<file path="config.mk">
export PLATFORM = asap7
export DESIGN_NAME = dsp_mac_dotprod_acc
export DESIGN_NICKNAME = d
export VERILOG_FILES = /design/src/rtl/dsp_mac_pkg.sv /design/src/rtl/dsp_mac_dotprod_acc_reduce.sv /design/src/rtl/dsp_mac_dotprod_acc.sv
export SDC_FILE = /design/constraint.sdc
export NUM_CORES = 1
export LEC_CHECK = 0
export ABC_AREA = 1
export BUFFER_PORTS_ARGS = -buffer_cell BUFx2_ASAP7_75t_R
export CORE_AREA = 1 1 24.4 24.6
export CORNER = BC
export CTS_CLUSTER_DIAMETER = 20
export CTS_CLUSTER_SIZE = 16
export DETAILED_ROUTE_END_ITERATION = 6
export DIE_AREA = 0 0 25.4 25.6
export PLACE_DENSITY = 0.74
export SETUP_SLACK_MARGIN = 20.0
export SYNTH_ARGS = -nofsm -noshare
export SYNTH_HDL_FRONTEND = slang
export SYNTH_SLANG_ARGS = --single-unit
export TNS_END_PERCENT = 5
</file>
<file path="constraint.sdc">
# times in ps, capacitances in fF
create_clock -name clock -period 970 [get_ports clock]
set_input_delay 145.5 -clock clock [delete_from_list [all_inputs] [get_ports clock]]
set_output_delay 145.5 -clock clock [all_outputs]
set_load 5 [all_outputs]
</file>
<file path="src/rtl/dsp_mac_pkg.sv">
// Shared definitions for the dot-product MAC.
//   sum_width : exact width of the lane-product reduction
//   cfg_ok    : legality of a parameter set (checked at elaboration)
//   ext64     : sign/zero-extend a w-bit value held in a 64-bit container
//   sat_add   : saturating add of two w-bit values held in 64-bit containers
package dsp_mac_pkg;

  // Widest accumulator supported; leaves headroom in the 64-bit containers.
  localparam int MAX_ACC_W = 62;

  typedef struct packed {
    logic        ovf;
    logic [63:0] val;
  } sat_res_t;

  function automatic int sum_width(input int num_lanes, input int data_w);
    return 2 * data_w + $clog2(num_lanes);
  endfunction

  function automatic bit cfg_ok(input int num_lanes, input int data_w, input int acc_w);
    return (num_lanes >= 1) && (num_lanes <= 16) &&
           ((num_lanes & (num_lanes - 1)) == 0) &&
           (data_w >= 1) &&
           (acc_w >= sum_width(num_lanes, data_w)) &&
           (acc_w <= MAX_ACC_W);
  endfunction

  function automatic logic [63:0] ext64(input logic [63:0] x, input int w, input bit sgn);
    logic [63:0] r;
    r = x;
    for (int k = 0; k < 64; k++) begin
      if (k >= w) r[k] = sgn & x[w-1];
    end
    return r;
  endfunction

  // Operands must already be extended to 64 bits; the 64-bit sum cannot wrap
  // because both operands are at most MAX_ACC_W bits wide.
  function automatic sat_res_t sat_add(input logic [63:0] a, input logic [63:0] b,
                                       input int w, input bit sgn);
    sat_res_t          r;
    logic signed [63:0] sum;
    logic signed [63:0] hi;
    logic signed [63:0] lo;
    sum = $signed(a) + $signed(b);
    if (sgn) begin
      hi = (64'sd1 <<< (w - 1)) - 64'sd1;
      lo = -(64'sd1 <<< (w - 1));
    end else begin
      hi = (64'sd1 <<< w) - 64'sd1;
      lo = 64'sd0;
    end
    r.ovf = (sum > hi) || (sum < lo);
    if (sum > hi)      r.val = hi;
    else if (sum < lo) r.val = lo;
    else               r.val = sum;
    return r;
  endfunction

endpackage

</file>
<file path="src/rtl/dsp_mac_dotprod_acc_reduce.sv">
// Stages S1-S2 of the dot-product MAC: per-lane products (S1) and their
// exact sum (S2). Everything advances only when en_i is high.
//   en_i              pipeline advance (low while output is stalled)
//   valid_i/clear_i/last_i  beat tags travelling alongside the data
//   dataa_i/datab_i   packed lane operands, lane i at [i*DATA_W +: DATA_W]
//   valid_o/clear_o/last_o  tags aligned with sum_o
//   sum_o             SW-bit sum of lane products, sign/zero-extended
module dsp_mac_reduce
  import dsp_mac_pkg::*;
#(
  parameter int NUM_LANES = 4,
  parameter int DATA_W    = 8,
  parameter bit SIGNED    = 1'b1,
  parameter int SW        = 2 * DATA_W + $clog2(NUM_LANES)
) (
  input  logic                          clock,
  input  logic                          resetn,
  input  logic                          en_i,
  input  logic                          valid_i,
  input  logic                          clear_i,
  input  logic                          last_i,
  input  logic [NUM_LANES*DATA_W-1:0]   dataa_i,
  input  logic [NUM_LANES*DATA_W-1:0]   datab_i,
  output logic                          valid_o,
  output logic                          clear_o,
  output logic                          last_o,
  output logic [SW-1:0]                 sum_o
);

  logic [SW-1:0] prod_d [NUM_LANES];
  logic [SW-1:0] prod_q [NUM_LANES];
  logic          v1_q, c1_q, l1_q;
  logic [SW-1:0] sum_d;
  logic [SW-1:0] sum_q;
  logic          v2_q, c2_q, l2_q;

  function automatic logic [SW-1:0] ext_op(input logic [DATA_W-1:0] x);
    logic [SW-1:0] r;
    r = '0;
    r[DATA_W-1:0] = x;
    for (int k = DATA_W; k < SW; k++) r[k] = SIGNED & x[DATA_W-1];
    return r;
  endfunction

  // Multiplying the operands already extended to SW bits gives the exact
  // product extended to SW bits, since the true product fits in 2*DATA_W.
  always_comb begin
    for (int i = 0; i < NUM_LANES; i++) begin
      prod_d[i] = ext_op(dataa_i[i*DATA_W +: DATA_W]) * ext_op(datab_i[i*DATA_W +: DATA_W]);
    end
  end

  always_comb begin
    sum_d = '0;
    for (int i = 0; i < NUM_LANES; i++) sum_d = sum_d + prod_q[i];
  end

  always_ff @(posedge clock or negedge resetn) begin
    if (!resetn) begin
      for (int i = 0; i < NUM_LANES; i++) prod_q[i] <= '0;
      v1_q  <= 1'b0;
      c1_q  <= 1'b0;
      l1_q  <= 1'b0;
      sum_q <= '0;
      v2_q  <= 1'b0;
      c2_q  <= 1'b0;
      l2_q  <= 1'b0;
    end else if (en_i) begin
      for (int i = 0; i < NUM_LANES; i++) prod_q[i] <= prod_d[i];
      v1_q  <= valid_i;
      c1_q  <= clear_i;
      l1_q  <= last_i;
      sum_q <= sum_d;
      v2_q  <= v1_q;
      c2_q  <= c1_q;
      l2_q  <= l1_q;
    end
  end

  assign valid_o = v2_q;
  assign clear_o = c2_q;
  assign last_o  = l2_q;
  assign sum_o   = sum_q;

endmodule

</file>
<file path="src/rtl/dsp_mac_dotprod_acc.sv">
// Pipelined dot-product MAC with run-length accumulation and saturation.
// S1/S2 live in dsp_mac_reduce; this file holds S3 (accumulator and output
// register) and the stall logic.
//   clock, resetn          clock and async active-low reset
//   ivalid/oready          input handshake, beat transfers on ivalid && oready
//   dataa/datab            packed lane operands
//   iclear/ilast           beat starts / ends an accumulation
//   ovalid/iready          output handshake
//   result/osat            accumulated dot product and sticky saturation flag
module dsp_mac_dotprod_acc
  import dsp_mac_pkg::*;
#(
  parameter int NUM_LANES = 4,
  parameter int DATA_W    = 8,
  parameter int ACC_W     = 32,
  parameter bit SIGNED    = 1'b1
) (
  input  logic                        clock,
  input  logic                        resetn,
  input  logic                        ivalid,
  output logic                        oready,
  input  logic [NUM_LANES*DATA_W-1:0] dataa,
  input  logic [NUM_LANES*DATA_W-1:0] datab,
  input  logic                        iclear,
  input  logic                        ilast,
  output logic                        ovalid,
  input  logic                        iready,
  output logic [ACC_W-1:0]            result,
  output logic                        osat
);

  localparam int SW = sum_width(NUM_LANES, DATA_W);

  if (!cfg_ok(NUM_LANES, DATA_W, ACC_W)) begin : g_bad_cfg
    $error("dsp_mac_dotprod_acc: illegal NUM_LANES/DATA_W/ACC_W combination");
  end

  logic             en;
  logic             s2_valid, s2_clear, s2_last;
  logic [SW-1:0]    s2_sum;
  logic [63:0]      s_ext;
  sat_res_t         add;

  logic [ACC_W-1:0] acc_q, acc_d;
  logic             sat_q, sat_d;
  logic             fresh_q, fresh_d;
  logic             ovalid_q, ovalid_d;
  logic [ACC_W-1:0] result_q, result_d;
  logic             osat_q, osat_d;

  // The whole pipeline freezes while a result waits for the consumer.
  assign en     = !(ovalid_q && !iready);
  assign oready = en;

  dsp_mac_reduce #(
    .NUM_LANES (NUM_LANES),
    .DATA_W    (DATA_W),
    .SIGNED    (SIGNED),
    .SW        (SW)
  ) u_reduce (
    .clock   (clock),
    .resetn  (resetn),
    .en_i    (en),
    .valid_i (ivalid),
    .clear_i (iclear),
    .last_i  (ilast),
    .dataa_i (dataa),
    .datab_i (datab),
    .valid_o (s2_valid),
    .clear_o (s2_clear),
    .last_o  (s2_last),
    .sum_o   (s2_sum)
  );

  always_comb begin
    acc_d    = acc_q;
    sat_d    = sat_q;
    fresh_d  = fresh_q;
    ovalid_d = ovalid_q;
    result_d = result_q;
    osat_d   = osat_q;
    s_ext    = ext64(64'(s2_sum), SW, SIGNED);
    add      = sat_add(ext64(64'(acc_q), ACC_W, SIGNED), s_ext, ACC_W, SIGNED);
    if (en) begin
      // Not stalled: any held result has been taken this edge.
      ovalid_d = 1'b0;
      if (s2_valid) begin
        if (s2_clear || fresh_q) begin
          acc_d = ACC_W'(s_ext);
          sat_d = 1'b0;
        end else begin
          acc_d = ACC_W'(add.val);
          sat_d = sat_q | add.ovf;
        end
        fresh_d = s2_last;
        if (s2_last) begin
          ovalid_d = 1'b1;
          result_d = acc_d;
          osat_d   = sat_d;
        end
      end
    end
  end

  always_ff @(posedge clock or negedge resetn) begin
    if (!resetn) begin
      acc_q    <= '0;
      sat_q    <= 1'b0;
      fresh_q  <= 1'b1;
      ovalid_q <= 1'b0;
      result_q <= '0;
      osat_q   <= 1'b0;
    end else begin
      acc_q    <= acc_d;
      sat_q    <= sat_d;
      fresh_q  <= fresh_d;
      ovalid_q <= ovalid_d;
      result_q <= result_d;
      osat_q   <= osat_d;
    end
  end

  assign ovalid = ovalid_q;
  assign result = result_q;
  assign osat   = osat_q;

endmodule

</file>
; Word-level counts from Yosys, hierarchy flattened
; Cells that the tools add are included.
; Widths: inputs -> output; s select.
[word_totals]
regBits = 164
in_bits = 70
elab_cells = 42
[op_classes]
addsub = 4
reduce_logical = 7
order_cmp = 2
muxes = 6
bitwise_logic = 2
multipliers = 4
[op_table]
columns = operator, count
row1 = $mux 32, 3
row2 = $mul 8x8->16, 4
row3 = $add 18x18->18, 3
row4 = $add 32x18->33, 1
row5 = $gt 33x32->1 const B, 1
row6 = $lt 33x32->1 const B, 1
row7 = $mux 1, 3
row8 = $reduce_and 3->1, 1
row9 = $logic_not 1->1, 2
row10 = $logic_or 1x1->1, 2
row11 = $reduce_and 2->1, 1
row12 = $logic_and 1x1->1, 1
row13 = $not 1->1, 1
row14 = $or 1x1->1, 1

; Logic depth before layout (Yosys ltp)
; Gate-level depths: netlist of the first run.
[depth]
depth_word = 5
mapped_depth = 24
mapped_depth_nobuf = 23

; By module
; From an unflattened synthesis of the first run, not the netlist that was laid out.
[unflattened]
hier_cells = 2670
hier_area_um2 = 311.093
[by_module_without_submodules]
columns = mod, seq_area_each_um2, area_per_inst_um2, n_inst, cells_per_inst
row1 = dsp_mac_reduce, 33.359, 218.919, 1, 1920
row2 = dsp_mac_dotprod_acc, 25.777, 92.175, 1, 750

; Worst setup path before layout of the first run
; No wires, ideal clock.
[synth_timing]
kind = input port to flip-flop
startpoint = input dataa[18]
endpoint = register u_reduce.prod_q[32] (netlist bit)
arrival_ps = 550.7
path_slack_ps = 404.3
setup_time_ps = 15.0
cell_stages = 20
cell_sequence = BUFx2 > AND2x2 > XOR2x2 > AO32x1 > FAx1 > INVx1 > FAx1 > INVx1 > FAx1 > XOR2x2 > NAND2x1 > AO22x1 > NOR2x1 > INVx1 > AOI22x1 > AO221x1 > AO21x1 > INVx1 > OAI21x1 > AOI21x1
[synth_via]
elab_chain_cells = 1
[synth_rtl]
columns = element, line_no
row1 = from (decl), dsp_mac_dotprod_acc.sv:22  ; input logic [NUM_LANES*DATA_W-1:0] dataa,
row2 = $mul 8x8->16, dsp_mac_dotprod_acc_reduce.sv:49  ; prod_d[i] = ext_op(dataa_i[i*DATA_W +: DATA_W]) * ext_op(datab_i[i*DATA_W +: DATA_W]);
row3 = to (decl), dsp_mac_dotprod_acc_reduce.sv:31  ; logic [SW-1:0] prod_q [NUM_LANES];
; Every way passes these cells.
; A chain may end at the register's enable or synchronous reset.

; Final worst setup path of the first run
[layout_timing]
startpoint = register u_reduce.sum_q[17] (netlist: u_reduce.sum_o[17])
endpoint = register result_q[2] (netlist: result[2])
[layout_via]
elab_chain_cells = 5
elab_cells_between_ends = 6
cone_classes = add/sub: 1 / order compare: 2 / mux: 3
[layout_rtl]
columns = element, line_no
row1 = from (decl), dsp_mac_dotprod_acc_reduce.sv:34  ; logic [SW-1:0] sum_q;
row2 = from (signal assigned), dsp_mac_dotprod_acc_reduce.sv:73  ; sum_q <= sum_d;
row3 = $add 32x18->33 (*), dsp_mac_pkg.sv:45  ; sum = $signed(a) + $signed(b);
row4 = $lt 33x32->1, dsp_mac_pkg.sv:55  ; else if (sum < lo) r.val = lo;
row5 = $mux 32, dsp_mac_pkg.sv:55
row6 = $mux 32 (*), dsp_mac_pkg.sv:54  ; if (sum > hi) r.val = hi;
row7 = $mux 32 (*), dsp_mac_dotprod_acc.sv:88  ; if (s2_clear || fresh_q) begin
row8 = to (signal assigned), dsp_mac_dotprod_acc.sv:118  ; result_q <= result_d;
row9 = to (decl), dsp_mac_dotprod_acc.sv:48  ; logic [ACC_W-1:0] result_q, result_d;
; Mark *: on every way between the ends. The rest lies on a longest branch, timed or not.

==> reports/results.ini, run 1 <==
[cells_and_area]
finalNonFillerCells = 2903
fin_area_sq_um = 317
nNetsFinal = 2993
layout-drive-gt1-share_pct = 29.5
num_antenna_cells = 0
syn_to_final_growth_pct = 6.49

[global_route]
grt_pass1_vias = 19000
grt_use_m4_pct = 1.72
grt.total_usage_pct = 9.74
grt.overflow.total = 0
grt_pass1_wl_mm = 8.60
grt_busiest_layer = M3
use_m3_pct = 22.0
gr-usage-m2_pct = 21.9
grt_max_degree = 101

[yosys]
seq_area_frac_synth_pct = 19.8
synth-seq-cells = 156
async_reset_ff_share_pct = 100
syn_area_sq_um = 298
synth.distinct_cells = 42
synth.avg_cell_area_sq_um = 0.118
yosysWarnings = 1
ys.flop_type = DFFASRHQNx1
synthCells = 2535

[power_and_ir_drop]
switching_share_pct = 45.3
power_frac_comb_pct = 80.7
p_leak_uw = 0.196
powerDensity_nw_per_um2 = 13700
p_sw_uw = 1980
peakVddDrop_mv = 6.36
p_seq_share_pct = 12.5
pwr-share-clk_pct = 6.8
intPower_uw = 2380

[die]
start_util_pct = 54.4
coreArea_sq_um = 548
dieArea_sq_um = 650
io_pins = 105
die_h_microns = 25.6
die_w_microns = 25.4
rows = 87

[clock_network]
cts-root-to-sink-buffers = 2
cts_root_buf = BUFx8
cts_tree = done
clk_latency_ps = 64
cts_setup_buffers = 0
clkSinkCount = 156
cts-resized-gates = 0
cts_htree_levels = 4
cts-hold-fix-buffers = 0
clk_pin_slew_ps = 10
cts_buffers = 17

[timing]
tightest_slew_ps = 353
setup_violations = 0
skew_ps = 8.55
fmax_mhz = 1740
period_minus_slack_ps = 576
slew-limit-headroom_pct = -10.3
fin_crit_sh_pct = 59.4
rsz0062_at_grt = false
tns_ps = 0
drv_slew = 36
hold_violations = 0

[setup_path]
crit_top_cell = AO21x1
critPathMaxStageDelay_ps = 92
path_delay_family = compound AO/OA/AOI/OAI gates
cp_data_required_time_ps = 1013
worstPathMaxFanout = 23
arrival_ps = 620
crit_slowest_cell = DFFASRHQNx1
end_kind = flop
crit_type = flop to flop
crit_chain = INVx1 -> OA21x2 -> AO21x1 -> AO21x1 -> AOI21x1 -> OA21x2 -> FAx1 -> INVx1 -> AO21x1 -> INVx1 -> OAI21x1 -> AO21x1 -> OA211x2 -> NOR2x1 -> AO21x1
start_kind = flop
critPathBufInv = 3

[place]
io_buffer_count = 104
dpl_cell_area_sq_um = 310
gp_congestion = 0.569
dp_hpwl_mm = 4.22
dp.cells = 2871

[route]
drt_wl_total_mm = 4.98
dr.first_iter.drc_count = 425
vias_per_cell = 6.62
drtPass1Iterations = 4
drt-wirelength-per-cell_microns = 1.71
num_vias = 19200
drcViolationCount = 0
ant_nets = 0

[outcome]
outcome = finished with violations
violations = slew limit

[worst_hold_path]
hold_class = flop to flop

[run]
max_cap_viol_count = 0

placed cells by master, fill, tap and decap left out, types with 18 or more instances in the layout:
master / n
INVx1: 513
AND2x2: 273
NOR2x1: 242
FAx1: 207
NAND2x1: 176
AO21x1: 173
XOR2x2: 165
DFFASRHQNx1: 156
TIEHIx1: 156
AOI21x1: 118
BUFx2: 106
OA21x2: 103
OAI21x1: 71
XNOR2x2: 50
AND3x1: 30
NAND3x1: 21
MAJx2: 18
through the flow:
step	setup WS, ps	hold slack (ps)	utilization [%]	power [uW]
final	394	37.4	57.9	4360
after CTS	397	38.2	57.9	4380
after floorplan	404	36.7	-	3800
after global routing	363	38.6	57.9	4550
after global placement	382	37.5	56.6	4050
after detailed placement	373	38.0	56.6	4080
area by class of cell:
| class | count | area, sq um |
|---|---|---|
| clock inverters | 10 | 1.40 |
| multi-input cells | 1750 | 207 |
| repair buffers | 109 | 8.15 |
| fillers | 2939 | 231 |
| tie cells | 156 | 6.82 |
| inverters | 526 | 23.4 |
| well taps | 174 | 5.07 |
| flip-flops and latches | 156 | 59.1 |
| clock buffers | 22 | 5.93 |
sequential cells by signal, summed over array words and instances (netlist names):
name,cells
result,32
u_reduce.c1_q,1
u_reduce.valid_o,1
u_reduce.sum_o,18
u_reduce.l1_q,1
ovalid,1
sat_q,1
u_reduce.last_o,1
fresh_q,1
acc_q,32
osat,1
u_reduce.prod_q,64
u_reduce.v1_q,1
u_reduce.clear_o,1
per-layer routing:
| metal | vias to the layer above | wire length, microns |
|---|---|---|
| M7 | - | 0 |
| M6 | 0 | 0 |
| M5 | 0 | 78 |
| M4 | 95 | 343 |
| M3 | 796 | 2760 |
| M2 | 10900 | 1800 |
| M1 | 7449 | - |
worst paths after layout:
path / to / slack, ps / cells after the start / start
min in group asynchronous: result[29]$_DFFE_PN0P_ / 103 / 1 / resetn
hold / removal: u_reduce.clear_o$_DFFE_PN0N_ / 37 / 1 / u_reduce.c1_q$_DFFE_PN0N_
max in group asynchronous: u_reduce.prod_q[52]$_DFFE_PN0N_ / 693 / 2 / resetn
setup reg to reg: result[2]$_DFFE_PN0P_ / 394 / 15 / u_reduce.sum_o[17]$_DFFE_PN0N_
hold reg to reg: u_reduce.clear_o$_DFFE_PN0N_ / 37 / 1 / u_reduce.c1_q$_DFFE_PN0N_
setup / recovery: result[2]$_DFFE_PN0P_ / 394 / 15 / u_reduce.sum_o[17]$_DFFE_PN0N_
power groups by stage:
stage | clock [uW] | sequential [uW] | combinational [uW]
6_report | 295 | 545 | 3520
5_1_grt | 306 | 553 | 3690
3_3_place_gp | 0 | 549 | 3500
2_1_floorplan | 0 | 532 | 3270
4_1_cts | 298 | 546 | 3540
3_5_place_dp | 0 | 550 | 3530
synth_stat cells, drive strengths merged, types with 7 or more instances:
cell type | count | area [sq um]
AOI22 | 10 | 1.46
XNOR2 | 50 | 8.02
AND3 | 30 | 2.62
AOI21 | 118 | 13.8
XOR2 | 167 | 26.8
BUF | 102 | 8.12
AND2 | 277 | 24.5
MAJ | 18 | 2.36
AO32 | 7 | 0.816
AO22 | 14 | 1.84
NAND3 | 23 | 3.95
FA | 207 | 42.3
NOR3 | 10 | 1.60
OAI22 | 10 | 1.46
AO21 | 175 | 15.3
DFFASRHQN | 156 | 59.1
OA21 | 103 | 10.5
NAND2 | 186 | 16.9
OR2 | 16 | 1.40
OAI21 | 71 | 8.28
NOR2 | 245 | 21.5
INV | 526 | 23.4
cell families after synthesis:
group / after synthesis / share of synthesized area, %
compound gates: 520 / 18.6
xor+xnor: 217 / 11.7
fa+ha+maj: 225 / 15.0
buf+inv: 628 / 10.6
flops: 156 / 19.8
other cells: 1 / 0.0147
simple gates: 788 / 24.3
No activity file was read; power rests on OpenSTA's default activity.
==> run 2: changes to the inputs <==
- PLACE_DENSITY: 0.74 -> 0.77
- clock period: 970 -> 510 ps (I/O delays scaled with it)
==> reports/results.ini, run 2 (synthesis gave the netlist of run 1 again) <==
[global_route]
grt_max_degree = 85
grt.overflow.total = 0
use_m3_pct = 23.1
grt_busiest_layer = M3
gr-usage-m2_pct = 21.3
grt_pass1_vias = 19400
grt_use_m4_pct = 1.51
grt.total_usage_pct = 9.84
grt_pass1_wl_mm = 8.69

[setup_path]
crit_chain = BUFx2 -> AND2x2 -> XOR2x2 -> AO32x1 -> FAx1 -> INVx1 -> FAx1 -> INVx1 -> FAx1 -> XOR2x2 -> NAND2x1 -> AO22x2 -> NOR2x1 -> INVx1 -> AOI22x1 -> AO221x1 -> AO21x1 -> AOI21x1 -> AOI21x1
critPathMaxStageDelay_ps = 65
worstPathMaxFanout = 6
crit_type = input port to flop
start_kind = input port
critPathBufInv = 4
arrival_ps = 494
end_kind = flop
crit_slowest_cell = FAx1
cp_data_required_time_ps = 552
path_delay_family = compound AO/OA/AOI/OAI gates

[cells_and_area]
fillers = 2887
syn_to_final_growth_pct = 7.39
num_antenna_cells = 0
utilization_pct = 58.4
largest_reg_flops = 64
final_common_cell = INVx1
fin_area_sq_um = 320
nNetsFinal = 3026
layout-drive-gt1-share_pct = 30.4
regMostFlops = u_reduce.prod_q
layout_common_cells = INVx1 (513), AND2x2 (273), NOR2x1 (242), FAx1 (207), NAND2x1 (176)

[power_and_ir_drop]
peakVddDrop_mv = 11.2
powerDensity_nw_per_um2 = 26100
p_leak_uw = 0.199

[timing]
fmax_mhz = 2210
hold_violations = 0
rsz0062_at_grt = false
setup_violations = 0
slew-limit-headroom_pct = 20.9
period_minus_slack_ps = 452
worst_slack_ps = 57.8
drv_slew = 0
fin_crit_sh_pct = 88.7
tightest_slew_ps = 253
skew_ps = 8.44
whs_ps = 26.1

[clock_network]
cts-resized-gates = 0
cts_setup_buffers = 0
clk_pin_slew_ps = 11
clkSinkCount = 156
cts_root_buf = BUFx8
cts_tree = done
cts-root-to-sink-buffers = 2
cts-hold-fix-buffers = 0
clk_latency_ps = 64
cts_htree_levels = 4
cts_buffers = 17

[route]
num_vias = 19600
dr.first_iter.drc_count = 393
wl_m2_mm = 1.71
drtPass1Iterations = 4
drt-wirelength-per-cell_microns = 1.71
ant_nets = 0
vias_per_cell = 6.69
drt_wl_total_mm = 5.03
wl_m3_mm = 2.86
wl_m4_microns = 373
drcViolationCount = 0

[die]
coreArea_sq_um = 548
rows = 87
die_h_microns = 25.6
io_pins = 105
start_util_pct = 54.4
die_w_microns = 25.4
dieArea_sq_um = 650

[run]
max_cap_viol_count = 0

[place]
gp_congestion = 0.563
dpl_cell_area_sq_um = 313
io_buffer_count = 104
pre_cts_ws_ps = -0.391
dp_hpwl_mm = 4.29

[outcome]
outcome = complete, no violations

[worst_hold_path]
hold_class = input port to flop

-- run 2: changes by cell type in the layout (fill, tap and decap cells not counted), sizes merged --
cell / previous run / this run
INV: 534 / 536
BUF: 131 / 162
CKINVDC: 2 / 1
-- run 2: final timing paths --
| path | from | to | slack (ps) | cells past startpoint |
|---|---|---|---|---|
| max | dataa[18] | u_reduce.prod_q[32]$_DFFE_PN0N_ | 58 | 19 |
| min | iclear | u_reduce.c1_q$_DFFE_PN0N_ | 26 | 2 |
| max reg2reg | u_reduce.sum_o[1]$_DFFE_PN0N_ | result[2]$_DFFE_PN0P_ | 73 | 19 |
| min reg2reg | fresh_q$_DFFE_PN1P_ | fresh_q$_DFFE_PN1P_ | 39 | 1 |
| max in group asynchronous | resetn | acc_q[9]$_DFFE_PN0P_ | 334 | 2 |
| min in group asynchronous | resetn | u_reduce.clear_o$_DFFE_PN0N_ | 31 | 1 |
-- run 2: power by group --
group / switching, uW / internal [uW]
Sequential: 157 / 872
Combinational: 3400 / 3350
Clock: 217 / 344
-- run 2: cell type report --
type / instances / area, sq um / share of cell area, %
Multi-Input combinational cell: 1750 / 207 / 64.8
Tap cell: 174 / 5.07 / 1.59
Clock buffer: 20 / 5.85 / 1.83
Timing Repair Buffer: 142 / 11.1 / 3.47
Sequential cell: 156 / 59.1 / 18.5
Inverter: 526 / 23.4 / 7.30
Clock inverter: 11 / 1.22 / 0.383
Tie cell: 156 / 6.82 / 2.13
-- run 2: stage by stage --
| stage | setup TNS [ps] | total power [uW] | cells |
|---|---|---|---|
| after global routing | 0 | 8690 | 2935 |
| after global placement | 0 | 7720 | 2904 |
| final | 0 | 8340 | 2935 |
| after floorplan | 0 | 7230 | 2690 |
| after detailed placement | -0.391 | 7800 | 2904 |
| after CTS | 0 | 8370 | 2935 |
-- run 2: per-layer routing --
layer / share of wire, % / vias up
M2: 34 / 11200
M7: 0 / -
M3: 57 / 837
M6: 0 / 0
M1: - / 7516
M5: 1.7 / 0
M4: 7.4 / 103
==> run 3: changes to the inputs <==
- PLACE_DENSITY: 0.77 -> 0.8
==> reports/results.ini, run 3 (synthesis gave the netlist of run 1 again) <==
[outcome]
outcome = complete, no violations

[setup_path]
crit_chain = BUFx2 -> AND2x2 -> XOR2x2 -> AO32x1 -> FAx1 -> INVx1 -> FAx1 -> INVx1 -> FAx1 -> XOR2x2 -> NAND2x1 -> AO22x2 -> NOR2x1 -> INVx1 -> AOI22x1 -> AO221x1 -> AO21x1 -> AOI21x1 -> AOI21x1
end_kind = flop
critPathMaxStageDelay_ps = 67
start_kind = input port
worstPathMaxFanout = 6
crit_slowest_cell = FAx1
cp_data_required_time_ps = 550
arrival_ps = 497
crit_type = input port to flop

[cells_and_area]
regArea_sq_um = 59.1
nNetsFinal = 3025
final_common_cell = INVx1
layout-drive-gt1-share_pct = 30.3
largest_reg_flops = 64
num_antenna_cells = 0
layout_common_cells = INVx1 (513), AND2x2 (273), NOR2x1 (242), FAx1 (207), NAND2x1 (176)
syn_to_final_growth_pct = 7.64
multi_input_area_sq_um = 207
fin_area_sq_um = 321
regMostFlops = u_reduce.prod_q
fillers = 2733
utilization_pct = 58.5

[clock_network]
clk_latency_ps = 64
cts_root_buf = BUFx8
cts-root-to-sink-buffers = 2
cts_htree_levels = 4
cts_setup_buffers = 0
clk_pin_slew_ps = 10
cts-resized-gates = 0
cts_buffers = 17
cts-hold-fix-buffers = 0
clkSinkCount = 156
cts_tree = done

[route]
wl_m3_mm = 2.88
drt_wl_total_mm = 5.06
drcViolationCount = 0
vias_per_cell = 6.69
ant_nets = 0
drtPass1Iterations = 4
wl_m2_mm = 1.73
wl_m4_microns = 371
dr.first_iter.drc_count = 474
num_vias = 19600
drt-wirelength-per-cell_microns = 1.72

[timing]
tightest_slew_ps = 222
skew_ps = 9.20
setup_violations = 0
rsz0062_at_grt = false
fin_crit_sh_pct = 89.6
slew-limit-headroom_pct = 30.5
worst_slack_ps = 53.2
hold_violations = 0
period_minus_slack_ps = 457
fmax_mhz = 2190
drv_slew = 0

[global_route]
grt_pass1_wl_mm = 8.62
grt.overflow.total = 0
grt_pass1_vias = 19100
grt_max_degree = 90
grt.total_usage_pct = 9.76

[power_and_ir_drop]
total_power_uw = 8350
p_leak_uw = 0.199
peakVddDrop_mv = 13.2
powerDensity_nw_per_um2 = 26000

[place]
dpl_cell_area_sq_um = 313
io_buffer_count = 104
dp_hpwl_mm = 4.30
pre_cts_ws_ps = -3.73
gp_congestion = 0.567

[die]
die_w_microns = 25.4
rows = 87
io_pins = 105
dieArea_sq_um = 650
die_h_microns = 25.6
coreArea_sq_um = 548
start_util_pct = 54.4

[worst_hold_path]
hold_class = input port to async pin

[run]
max_cap_viol_count = 0

-- run 3: layout make-up --
class	instances	area share [%]
multi-input combinational	1750	64.7
sequential	156	18.4
inverter	526	7.28
timing repair buffer	141	3.43
tie	156	2.13
clock buffer	20	1.84
tap	174	1.58
clock inverter	11	0.623
-- run 3: final timing paths --
path,start,end,slack (ps),cells after the start
max reg2reg,u_reduce.sum_o[4]$_DFFE_PN0N_,result[2]$_DFFE_PN0P_,73,18
min,resetn,result[24]$_DFFE_PN0P_,22,1
max,dataa[18],u_reduce.prod_q[32]$_DFFE_PN0N_,53,19
min reg2reg,fresh_q$_DFFE_PN1P_,fresh_q$_DFFE_PN1P_,38,1
min in group clock,iclear,u_reduce.c1_q$_DFFE_PN0N_,26,2
max in group asynchronous,resetn,u_reduce.prod_q[26]$_DFFE_PN0N_,382,2
-- run 3: critical path, delay by kind of cell --
family	cells	cell delay (ps)
buffers and inverters	4	53
and+or+nand+nor	3	36
adders and majority gates	3	130
AOI/OAI and AO/OA	7	134
xor gates and xnor gates	2	65
-- run 3: metrics by stage --
stage / instances / TNS (ps) / hold slack, ps
CTS: 2934 / 0 / 22.4
detailed placement: 2903 / -4.95 / 38.1
global placement: 2903 / 0 / 37.8
global route: 2934 / 0 / 18.7
finish: 2934 / 0 / 22.0
floorplan: 2690 / 0 / 36.7
-- run 3: metal layers --
layer | GRT usage, % | vias to the layer above | part of all wire [%]
M3 | 22.8 | 903 | 57
M4 | 1.62 | 95 | 7.3
M5 | 1.31 | 0 | 1.5
M7 | 0 | - | 0
M1 | - | 7510 | -
M2 | 21.1 | 11100 | 34
M6 | 0 | 0 | 0
-- run 3: where the power goes --
group          total (uW)  switching (uW)  leakage [uW]  internal, uW
combinational        6750            3410         0.173          3340
clock                 573             226       0.00684           347
sequential           1030             156        0.0184           871
total                8350            3790         0.199          4560
